`src/rtl/comb_bench_driver.sv`:
```
// rtl/comb_bench_driver.sv - exhaustive pattern driver and MISR response compactor
module comb_bench_driver #(
  parameter int              N_IN   = 5,
  parameter int              N_OUT  = 17,
  parameter int              SETTLE = 2,
  parameter logic [N_OUT-1:0] POLY  = 17'h00009,
  parameter logic [N_OUT-1:0] SEED  = 17'h00000
) (
  input  logic             clk,
  input  logic             rst_n,
  input  logic             start,
  input  logic             abort,
  input  logic [N_OUT-1:0] golden_sig,
  input  logic [N_OUT-1:0] f_in,
  output logic [N_IN-1:0]  x_out,
  output logic             busy,
  output logic             done,
  output logic             pass,
  output logic [N_OUT-1:0] signature
);

  localparam int CW = (SETTLE > 1) ? $clog2(SETTLE) : 1;
  localparam logic [CW-1:0] CNT_LAST = CW'(SETTLE - 1);

  typedef enum logic [1:0] {
    S_IDLE    = 2'd0,
    S_SETTLE  = 2'd1,
    S_CAPTURE = 2'd2,
    S_DONE    = 2'd3
  } state_t;

  state_t           r_state;
  logic [CW-1:0]    r_cnt;
  logic [N_IN-1:0]  r_x;
  logic [N_OUT-1:0] r_sig;
  logic             r_busy;
  logic             r_done;
  logic             r_pass;
  logic [N_OUT-1:0] w_sig_next;

  // One MISR step: shift, fold the dropped MSB back through POLY, absorb f_in.
  assign w_sig_next = {r_sig[N_OUT-2:0], 1'b0} ^ (r_sig[N_OUT-1] ? POLY : '0) ^ f_in;

  always_ff @(posedge clk or negedge rst_n) begin
    if (!rst_n) begin
      r_state <= S_IDLE;
      r_cnt   <= '0;
      r_x     <= '0;
      r_sig   <= SEED;
      r_busy  <= 1'b0;
      r_done  <= 1'b0;
      r_pass  <= 1'b0;
    end else begin
      case (r_state)
        S_IDLE: begin
          r_done <= 1'b0;
          if (start) begin
            r_x     <= '0;
            r_sig   <= SEED;
            r_cnt   <= '0;
            r_pass  <= 1'b0;
            r_busy  <= 1'b1;
            r_state <= S_SETTLE;
          end
        end
        S_SETTLE: begin
          if (abort) begin
            r_state <= S_IDLE;
            r_x     <= '0;
            r_cnt   <= '0;
            r_pass  <= 1'b0;
            r_busy  <= 1'b0;
          end else begin
            r_cnt <= r_cnt + 1'b1;
            if (r_cnt == CNT_LAST) r_state <= S_CAPTURE;
          end
        end
        S_CAPTURE: begin
          if (abort) begin
            r_state <= S_IDLE;
            r_x     <= '0;
            r_cnt   <= '0;
            r_pass  <= 1'b0;
            r_busy  <= 1'b0;
          end else begin
            r_sig <= w_sig_next;
            if (&r_x) begin
              r_state <= S_DONE;
              r_busy  <= 1'b0;
              r_done  <= 1'b1;
            end else begin
              r_x     <= r_x + 1'b1;
              r_cnt   <= '0;
              r_state <= S_SETTLE;
            end
          end
        end
        S_DONE: begin
          r_done  <= 1'b0;
          r_pass  <= (r_sig == golden_sig);
          r_state <= S_IDLE;
        end
        default: r_state <= S_IDLE;
      endcase
    end
  end

  assign x_out     = r_x;
  assign busy      = r_busy;
  assign done      = r_done;
  assign pass      = r_pass;
  assign signature = r_sig;

endmodule

```
`config.mk`:
```
export PLATFORM = asap7
export DESIGN_NAME = comb_bench_driver
export DESIGN_NICKNAME = d
export VERILOG_FILES = /design/src/rtl/comb_bench_driver.sv
export SDC_FILE = /design/constraint.sdc
export NUM_CORES = 1
export LEC_CHECK = 0
export BUFFER_PORTS_ARGS = -buffer_cell BUFx2_ASAP7_75t_R
export CAP_MARGIN = 40
export CORE_ASPECT_RATIO = 1.4
export CORE_MARGIN = 0.5
export CORE_UTILIZATION = 48
export CORNER = BC
export CTS_BUF_LIST = BUFx16f_ASAP7_75t_R
export CTS_CLUSTER_DIAMETER = 25
export CTS_CLUSTER_SIZE = 28
export DETAILED_ROUTE_END_ITERATION = 6
export HOLD_SLACK_MARGIN = 8.0
export PLACE_DENSITY = 0.88
export SYNTH_ARGS = -nofsm -noshare
export SYNTH_HDL_FRONTEND = slang
export SYNTH_SLANG_ARGS = --single-unit
```
`constraint.sdc`:
```
# times in ps, capacitances in fF
create_clock -name clk -period 183 [get_ports clk]
set_clock_uncertainty 15 [all_clocks]
set_input_delay 9.15 -clock clk [delete_from_list [all_inputs] [get_ports clk]]
set_output_delay 9.15 -clock clk [all_outputs]
set_load 2 [all_outputs]
```
==> summary.txt, run 1 <==
CTS tree: done
hpwl dp: 456 um
PD cells: 23200 nW/um2
die height: 9.92 um
FF-to-FF path depth: 4
filler cell count: 238
ys flop type: DFFASRHQNx1
CTS buffer count: 3
Max Root-Sink Buffers: 2
multi-input logic area: 14.5 um2
unrepaired setup endpoints after global routing: false
# H-tree levels: 1
final hold vios: 0
Tmin final: 175 ps
Slew headroom: 70.8%
grt ovf: 0
Unique masters post-synth: 28
routed len/inst: 1.58 um
outcome: finished, final reports clean
worst skew pair latency: 30 ps
post_cts resized: 0
post-layout util: 73.4%
vias post-DR: 2282
FF+latch area: 10.6 um2
Starting Density: 50.0%
CP Max Fanout: 7
Avg Inst Size Synth: 0.147 um2
fraction of layout cells with a size suffix above 1: 54.7%
# rows: 32
IO Count: 63
Post-Syn Area: 27.3 um2
vias in the first global route: 2348
Seq/Total Area, Yosys: 38.9%
R2R Path Start: r_state[0]$_DFFE_PN0P_
GPL Wtd Cong: 0.533
cell taking the most area after synthesis: DFFASRHQNx1
Design Area, Final: 40.1 um2
worst min path class: input pin to flop
Setup-failing EPs final: 0
Worst Path Required: 183 ps
fmax: 5720 MHz
global-route wire length before repair: 1020 um
Tot Pwr: 0.931 mW
max-slew violation count: 0
worst setup path end: x_out[3]$_DFFE_PN0P_
Die W: 7.37 um
core area: 54.6 um2
synthesized netlist cell count: 185
CP endpoint kind: flop
Post-synth ARST share: 100%
DRC: 0
WS Path Type: flop to flop
clock root buffer: BUFx16f
Worst Setup SP: r_state[0]$_DFFE_PN0P_
#FFs+latches synth: 28
I/O Buffers: 62
Tot GR Track Use: 11.4%
leak pwr: 23.3 nW
CTS Sinks: 28
DR vias/cell: 5.78
Tcrit/Tclk final: 95.6%
flop-to-flop setup slack: 8 ps
Die Area: 73.1 um2
Iter 0 DRT Violations: 40
Reg-to-Reg End: x_out[3]$_DFFE_PN0P_
total number of yosys warnings: 1
Synth top area share: 38.9%
Worst-Margin Slew: 93.5 ps
antenna violation net count after detailed routing: 0
area growth from synthesis to layout: 46.8%
max-cap viol count: 0
hold depth: 5
area post-placement: 36.4 um2
Final #Nets: 370
Peak VDD IR: 0.00816 V
antenna cells: 0
Startpoint Class: flop
largest net degree at the start of global routing: 29
synth top area cells: DFFASRHQNx1, XOR2x2, OAI22x1, OAI21x1, INVx1
WP data arrival: 175 ps
final WL: 626 um
router iterations before antenna repair: 3
CTS clk-pin slew, worst paths: 11 ps
Setup TNS: 0 ps
==> critical path: stages, from the launching register on <==
cell and delay, ps:
DFFASRHQNx1 46, INVx1 25, OA31x2 30, OA211x2 20, OA222x2 25
==> where the power goes <==
group | internal [mW] | switching [mW] | total, mW
Sequential | 0.198 | 0.0312 | 0.229
Combinational | 0.238 | 0.226 | 0.464
Clock | 0.152 | 0.0858 | 0.238
Total | 0.588 | 0.343 | 0.931
==> kinds of logic (layout without fill, tap and decap cells) <==
kind of cell              after synthesis  after routing  synth area share (%)
and+or+nand+nor                        37             37                  13.1
buffers and inverters                  40            159                  7.80
DFF                                    28             28                  38.9
other                                   1             28                 0.160
AOI/OAI and AO/OA                      46             46                  20.6
xor gates and xnor gates               33             33                  19.4
==> registers in the layout, summed over array words and instances, names as in the netlist <==
name,cells
signature,17
x_out,5
r_state,2
busy,1
done,1
pass,1
r_cnt,1
==> how the worst min path moves through the flow <==
stage | from | to | slack, ps
after floorplan | rst_n | busy$_DFFE_PN0P_ | -23
after CTS | f_in[2] | signature[2]$_DFFE_PN0P_ | 8
after global routing | golden_sig[13] | pass$_DFFE_PN0P_ | 8
final | f_in[14] | signature[14]$_DFFE_PN0P_ | 8
after global placement | rst_n | x_out[2]$_DFFE_PN0P_ | 11
after detailed placement | rst_n | x_out[1]$_DFFE_PN0P_ | 12
==> cell usage after synthesis, types with 2 or more instances <==
master / n
OAI21x1: 12
BUFx2: 5
BUFx3: 3
OA211x2: 7
OAI22x1: 10
AOI21x1: 3
OR4x1: 11
AO21x1: 4
XOR2x2: 31
DFFASRHQNx1: 28
OA21x2: 6
AND3x1: 3
INVx1: 31
OR2x2: 2
AND4x1: 4
XNOR2x2: 2
NAND2x1: 4
OR3x4: 2
OR3x1: 5
NOR2x1: 4
==> metal layers <==
metal	vias up	share of wire, %	wire length [um]	global-route usage (%)
M1	890	-	-	-
M2	1224	32	198	22.8
M3	131	56	352	25.2
M4	37	7.5	47	2.89
M5	0	4.5	28	3.88
M6	0	0	0	0
M7	-	0	0	0
==> stage by stage <==
step / hold slack [ps] / std cells / worst slack, ps
2_1_floorplan: -22.8 / 212 / -1.95
3_3_place_gp: 11.2 / 355 / 12.0
3_5_place_dp: 11.7 / 355 / 11.3
4_1_cts: 8.46 / 394 / 9.20
5_1_grt: 8.50 / 395 / 4.44
6_report: 8.10 / 395 / 8.09
==> layout make-up <==
cell class                      instances  share of cell area, %
Clock buffer                            3                   2.40
Clock inverter                          1                  0.146
Inverter                               31                   3.39
Multi-Input combinational cell        116                   36.2
Sequential cell                        28                   26.5
Tap cell                               64                   4.66
Tie cell                               28                   3.06
Timing Repair Buffer                  124                   23.7
==> cell usage in the layout (no fill, tap or decap) <==
cell type,count
OR5x1,1
BUFx6f,1
OR3x4,2
AO22x1,1
OAI21x1,12
OA21x2,6
AND2x2,1
NOR2x1,4
OA222x2,1
OR2x2,2
AOI21x1,3
XOR2x2,31
OA211x2,7
AO32x1,1
DFFASRHQNx1,28
AND3x1,3
BUFx2,98
TIEHIx1,28
INVx2,1
AO21x1,4
BUFx16f,3
XNOR2x2,2
OA31x2,1
INVx1,31
OAI22x1,10
NAND2x1,4
OR4x1,11
AND4x1,4
OR3x1,5
BUFx3,25
==> timing repair <==
item                      in CTS  in global routing
hold buffers                  35                  1
hold endpoints to repair      50                  1
setup buffers                  0                  0
Note: power is estimated with default switching activity, not from simulation.
==> inputs of run 2 (changes only) <==
==> constraint.sdc (replaced) <==
# times in ps, capacitances in fF
create_clock -name clk -period 183 [get_ports clk]
set_clock_uncertainty 15 [all_clocks]
set_input_delay 18.3 -clock clk [delete_from_list [all_inputs] [get_ports clk]]
set_output_delay 18.3 -clock clk [all_outputs]
set_load 2 [all_outputs]
==> run 2 against run 1 <==
- clock power shrank 3%
- routed wire length is the same
- maximum frequency up 0.25%
- design area is 2.4% lower
- sequential power hardly changed
- global-route usage decreased by 0.27 points
- total power is 1.3% lower
- critical path type unchanged
==> summary.txt, run 2 (synthesized netlist as in run 1, its figures left out) <==
PD cells: 23500 nW/um2 (was 23200 nW/um2)
antenna cells: 0 (unchanged)
CP delay by family, top: simple AND/OR/NAND/NOR gates (was compound AO/OA/AOI/OAI gates)
GPL Wtd Cong: 0.531 (was 0.533)
Max Root-Sink Buffers: 2 (unchanged)
most common cell after layout, fill and taps aside: BUFx2 (unchanged)
DP Cell Count: 354 (was 355)
fin cells: 382 (was 395)
CTS tree: done (unchanged)
Die W: 7.37 um (unchanged)
grt ovf: 0 (unchanged)
Crit path buffers/inverters: 1 (unchanged)
Tmin final: 174 ps (was 175 ps)
WP data arrival: 184 ps (was 175 ps)
max-cap viol count: 0 (unchanged)
area growth from synthesis to layout: 43.3% (was 46.8%)
clock root buffer: BUFx16f (unchanged)
fmax: 5730 MHz (was 5720 MHz)
largest net degree at the start of global routing: 29 (unchanged)
global-route wire length before repair: 1010 um (was 1020 um)
antenna violation net count after detailed routing: 0 (unchanged)
CTS Sinks: 28 (unchanged)
max-slew violation count: 0 (unchanged)
Die Area: 73.1 um2 (unchanged)
CTS buffer count: 3 (unchanged)
leak pwr: 22.7 nW (was 23.3 nW)
DR vias/cell: 5.96 (was 5.78)
# rows: 32 (unchanged)
dpl ws: 9.74 ps (was 11.3 ps)
Starting Density: 50.0% (unchanged)
post_cts resized: 0 (unchanged)
fraction of layout cells with a size suffix above 1: 52.8% (was 54.7%)
number of flip-flops in the largest register: 17 (unchanged)
Final #Nets: 358 (was 370)
post-CTS setup buffers: 0 (unchanged)
router iterations before antenna repair: 4 (was 3)
crit-path cells: BUFx3 > OR3x1 > OR2x2 > OR4x1 > OA222x2 (was INVx1 > OA31x2 > OA211x2 > OA222x2)
CTS clk-pin slew, worst paths: 11 ps (about the same)
Setup TNS: 0 ps (unchanged)
Setup-failing EPs final: 0 (unchanged)
Design Area, Final: 39.1 um2 (was 40.1 um2)
area post-placement: 36.3 um2 (was 36.4 um2)
die height: 9.92 um (unchanged)
Final WS setup: 8.53 ps (was 8.09 ps)
Iter 0 DRT Violations: 82 (was 40)
outcome: finished, final reports clean (unchanged)
final hold slack: 6.81 ps (was 8.10 ps)
I/O Buffers: 62 (unchanged)
Slew headroom: 68.5% (was 70.8%)
Startpoint Class: flop (unchanged)
Worst-Margin Slew: 101 ps (was 93.5 ps)
unrepaired setup endpoints after global routing: false (unchanged)
DRC: 0 (unchanged)
Tot GR Track Use: 11.1% (was 11.4%)
FF-to-FF path depth: 5 (was 4)
hpwl dp: 444 um (was 456 um)
commonest non-fill, non-tap cells in the layout: BUFx2, INVx1, XOR2x2 (unchanged)
CP endpoint kind: flop (unchanged)
post-layout util: 71.6% (was 73.4%)
routed len/inst: 1.64 um (was 1.58 um)
IO Count: 63 (unchanged)
worst skew pair latency: 30 ps (about the same)
largest stage delay on the critical path: 43 ps (was 46 ps)
# H-tree levels: 1 (unchanged)
critical path depth: 5 (was 4)
final WL: 626 um (unchanged)
worst min path class: input pin to flop (unchanged)
WS Path Type: flop to flop (unchanged)
vias post-DR: 2278 (was 2282)
Tot Pwr: 0.919 mW (was 0.931 mW)
Peak VDD IR: 0.00820 V (was 0.00816 V)
Slowest-stage cell, CP: DFFASRHQNx1 (unchanged)
Worst Path Required: 192 ps (was 183 ps)
CP Max Fanout: 6 (was 7)
final hold vios: 0 (unchanged)
vias in the first global route: 2297 (was 2348)
core area: 54.6 um2 (unchanged)
Tcrit/Tclk final: 95.3% (was 95.6%)
hold depth: 4 (was 5)
[run 2: cell count changes in the layout (fill, tap and decap cells not counted)]
cell   delta
BUFx2    -11
BUFx3     -1
INVx2     -1
[run 2: layout make-up]
cell class	count	area, um2
well taps	64	1.87
tie cells	28	1.22
inverters	31	1.36
flip-flops and latches	28	10.6
fillers	239	15.5
multi-input cells	116	14.5
repair buffers	112	8.59
clock buffers	3	0.962
[run 2: tightest hold or removal path: stages]
cell and delay, ps:
BUFx2 11, XOR2x2 16, OR4x1 13, OAI21x1 6
[run 2: per-layer routing]
layer	wire (um)	vias to the layer above	global-route usage, %
M2	195	1233	22.1
M5	18	0	2.59
M4	56	33	3.07
M1	-	865	-
M7	0	-	0
M3	355	147	25.4
M6	0	0	0
[run 2: power by group]
group	switching [mW]	total, mW	internal (mW)
combinational	0.224	0.457	0.233
sequential	0.0317	0.230	0.198
clock	0.0817	0.232	0.150
total	0.337	0.919	0.582
[run 2: worst paths after layout]
path                                                from                         to  slack [ps]
min in group asynchronous                          rst_n       x_out[0]$_DFFE_PN0P_           9
worst min-delay path                            f_in[15]  signature[15]$_DFFE_PN0P_           7
worst min register to register  signature[2]$_DFFE_PN0P_   signature[2]$_DFFE_PN0P_          28
worst max register to register      x_out[0]$_DFFE_PN0P_       x_out[3]$_DFFE_PN0P_           9
worst max-delay path                x_out[0]$_DFFE_PN0P_       x_out[3]$_DFFE_PN0P_           9
max in group asynchronous                          rst_n   signature[3]$_DFFE_PN0P_         121
[run 2: what timing repair did]
| item | in CTS | in global routing |
|---|---|---|
| endpoints found under the hold margin | 43 | 0 |
| endpoints found under the setup margin | 0 | 0 |
| hold buffers | 25 | 0 |
==> inputs of run 3 (changes only) <==
--- a/config.mk
+++ b/config.mk
@@ -11,7 +11,7 @@
 export CORE_MARGIN = 0.5
 export CORE_UTILIZATION = 48
 export CORNER = BC
-export CTS_BUF_LIST = BUFx16f_ASAP7_75t_R
+export CTS_BUF_LIST = BUFx8_ASAP7_75t_R BUFx16f_ASAP7_75t_R
 export CTS_CLUSTER_DIAMETER = 25
 export CTS_CLUSTER_SIZE = 28
 export DETAILED_ROUTE_END_ITERATION = 6
==> run 3 against run 2 <==
- clock-buffer cell count unchanged
- final cell count is 2.1% higher
- routed wire length decreased by 2.4%
- core utilization grew 0.27 points
- critical endpoint is now signature[11]$_DFFE_PN0P_
- total power decreased by 9.5%
- design area grew 0.37%
- first-iteration DRC count rose by 3.7%
- combinational power about the same
- clock power fell by 38%
- sequential power hardly changed
- highest routed layer unchanged
==> summary.txt, run 3 (synthesized netlist as in run 1, its figures left out) <==
Iter 0 DRT Violations: 85 (was 82)
leak pwr: 22.5 nW (was 22.7 nW)
Worst Path Required: 189 ps (was 192 ps)
unrepaired setup endpoints after global routing: false (unchanged)
post_cts resized: 0 (unchanged)
Setup TNS: 0 ps (unchanged)
final WL: 611 um (was 626 um)
worst skew pair latency: 36 ps (was 30 ps)
CTS tree: done (unchanged)
WP data arrival: 182 ps (was 184 ps)
hold path start: golden_sig[9] (was f_in[15])
CTS buffer count: 3 (unchanged)
fin cells: 390 (was 382)
dpl ws: 9.74 ps (unchanged)
sw frac: 38.9% (was 36.7%)
GPL Wtd Cong: 0.531 (unchanged)
FF-to-FF path depth: 4 (was 5)
most common cell after layout, fill and taps aside: BUFx2 (unchanged)
Seq pwr share: 27.5% (was 25.0%)
final hold vios: 0 (unchanged)
hold depth: 4 (unchanged)
largest stage delay on the critical path: 47 ps (was 43 ps)
DP Cell Count: 354 (unchanged)
global-route wire length before repair: 1020 um (was 1010 um)
CTS Sinks: 28 (unchanged)
post-layout util: 71.9% (was 71.6%)
DRC: 0 (unchanged)
fmax: 5700 MHz (was 5730 MHz)
Die W: 7.37 um (unchanged)
antenna cells: 0 (unchanged)
Worst-Margin Slew: 89.7 ps (was 101 ps)
DR vias/cell: 5.86 (was 5.96)
max-cap viol count: 0 (unchanged)
flop-to-flop setup slack: 8 ps (was 9 ps)
WL M4: 58 um (was 56 um)
logic gate share of total power: 55.1% (was 49.7%)
hpwl dp: 444 um (unchanged)
Max Root-Sink Buffers: 2 (unchanged)
router iterations before antenna repair: 2 (was 4)
area post-placement: 36.3 um2 (unchanged)
max-slew violation count: 0 (unchanged)
outcome: finished, final reports clean (unchanged)
vias in the first global route: 2278 (was 2297)
Tot GR Track Use: 11.1% (about the same)
post-route M2 wirelength: 189 um (was 195 um)
routed len/inst: 1.57 um (was 1.64 um)
Design Area, Final: 39.2 um2 (was 39.1 um2)
# H-tree levels: 1 (unchanged)
filler cell count: 257 (was 239)
Tcrit/Tclk final: 95.9% (was 95.3%)
Tmin final: 175 ps (was 174 ps)
die height: 9.92 um (unchanged)
clock root buffer: BUFx8 (was BUFx16f)
Final #Nets: 366 (was 358)
WS Path Type: flop to flop (unchanged)
number of flip-flops in the largest register: 17 (unchanged)
Setup-failing EPs final: 0 (unchanged)
PD cells: 21200 nW/um2 (was 23500 nW/um2)
# rows: 32 (unchanged)
fraction of layout cells with a size suffix above 1: 54.0% (was 52.8%)
worst min path class: input pin to flop (unchanged)
Reg-to-Reg End: signature[11]$_DFFE_PN0P_ (was x_out[3]$_DFFE_PN0P_)
core area: 54.6 um2 (unchanged)
crit-path cells: BUFx3 > OR3x1 > BUFx3 > OAI22x1 (was BUFx3 > OR3x1 > OR2x2 > OR4x1 > OA222x2)
Final WS setup: 7.56 ps (was 8.53 ps)
Slew headroom: 72.0% (was 68.5%)
wire length on M3: 345 um (was 355 um)
I/O Buffers: 62 (unchanged)
Slowest-stage cell, CP: DFFASRHQNx1 (unchanged)
commonest non-fill, non-tap cells in the layout: BUFx2, INVx1, XOR2x2 (unchanged)
largest net degree at the start of global routing: 29 (unchanged)
vias post-DR: 2287 (was 2278)
Startpoint Class: flop (unchanged)
Most Frequent Cell on Critical Path: BUFx3
antenna violation net count after detailed routing: 0 (unchanged)
grt ovf: 0 (unchanged)
Die Area: 73.1 um2 (unchanged)
Peak VDD IR: 0.00693 V (was 0.00820 V)
Starting Density: 50.0% (unchanged)
CP endpoint kind: flop (unchanged)
Clock Power Share: 17.3% (was 25.2%)
net switching power figure: 0.323 mW (was 0.337 mW)
Int Pwr: 0.508 mW (was 0.582 mW)
IO Count: 63 (unchanged)
R2R Path Start: r_state[1]$_DFFE_PN0P_ (was x_out[0]$_DFFE_PN0P_)
highest routed layer: M5 (unchanged)
area growth from synthesis to layout: 43.9% (was 43.3%)
CTS clk-pin slew, worst paths: 15 ps (was 11 ps)
CP Max Fanout: 12 (was 6)
Hold EP: pass$_DFFE_PN0P_ (was signature[15]$_DFFE_PN0P_)
[run 3: final cells by class]
class	instances	area (um2)	area share, %
flip-flops and latches	28	10.6	27.0
well taps	64	1.87	4.75
inverters	31	1.36	3.45
tie cells	28	1.22	3.12
clock buffers	3	0.525	1.34
multi-input cells	116	14.5	36.9
repair buffers	120	9.17	23.4
[run 3: how the worst max path moves through the flow]
stage | cells after the start | slack, ps | end | from
2_1_floorplan | 4 | -2 | r_cnt$_DFFE_PN0P_ | x_out[1]$_DFFE_PN0P_
5_1_grt | 5 | 4 | x_out[3]$_DFFE_PN0P_ | x_out[0]$_DFFE_PN0P_
4_1_cts | 5 | 8 | x_out[3]$_DFFE_PN0P_ | x_out[0]$_DFFE_PN0P_
3_5_place_dp | 5 | 10 | x_out[3]$_DFFE_PN0P_ | x_out[0]$_DFFE_PN0P_
6_report | 4 | 8 | signature[11]$_DFFE_PN0P_ | r_state[1]$_DFFE_PN0P_
3_3_place_gp | 5 | 12 | x_out[3]$_DFFE_PN0P_ | x_out[0]$_DFFE_PN0P_
[run 3: power by group through the flow]
stage	Sequential [mW]	Combinational, mW	Clock [mW]
2_1_floorplan	0.238	0.329	0
3_3_place_gp	0.232	0.436	0
3_5_place_dp	0.233	0.440	0
4_1_cts	0.229	0.456	0.146
5_1_grt	0.231	0.475	0.151
6_report	0.229	0.458	0.144
[run 3: routing by layer]
| layer | global-route usage, % | vias up |
|---|---|---|
| M1 | - | 881 |
| M2 | 22.7 | 1219 |
| M3 | 25.5 | 157 |
| M4 | 2.95 | 30 |
| M5 | 2.12 | 0 |
| M6 | 0 | 0 |
| M7 | 0 | - |
[run 3: critical path, delay by kind of cell, from the launching register on]
kind | cells | cell delay (ps)
buffers and inverters | 2 | 50
flip-flops | 1 | 47
AND/OR/NAND/NOR | 1 | 27
AO/OA/AOI/OAI | 1 | 17
[run 3: what timing repair did]
item | CTS | global route
setup buffers | 0 | 0
hold endpoints to repair | 50 | 0
hold buffers | 33 | 0
[run 3: stage by stage]
stage | hold WS (ps) | total power, mW
6_report | 9.27 | 0.832
5_1_grt | 10.2 | 0.857
4_1_cts | 8.50 | 0.831
3_5_place_dp | 21.6 | 0.672
3_3_place_gp | 20.8 | 0.667
2_1_floorplan | -13.6 | 0.566
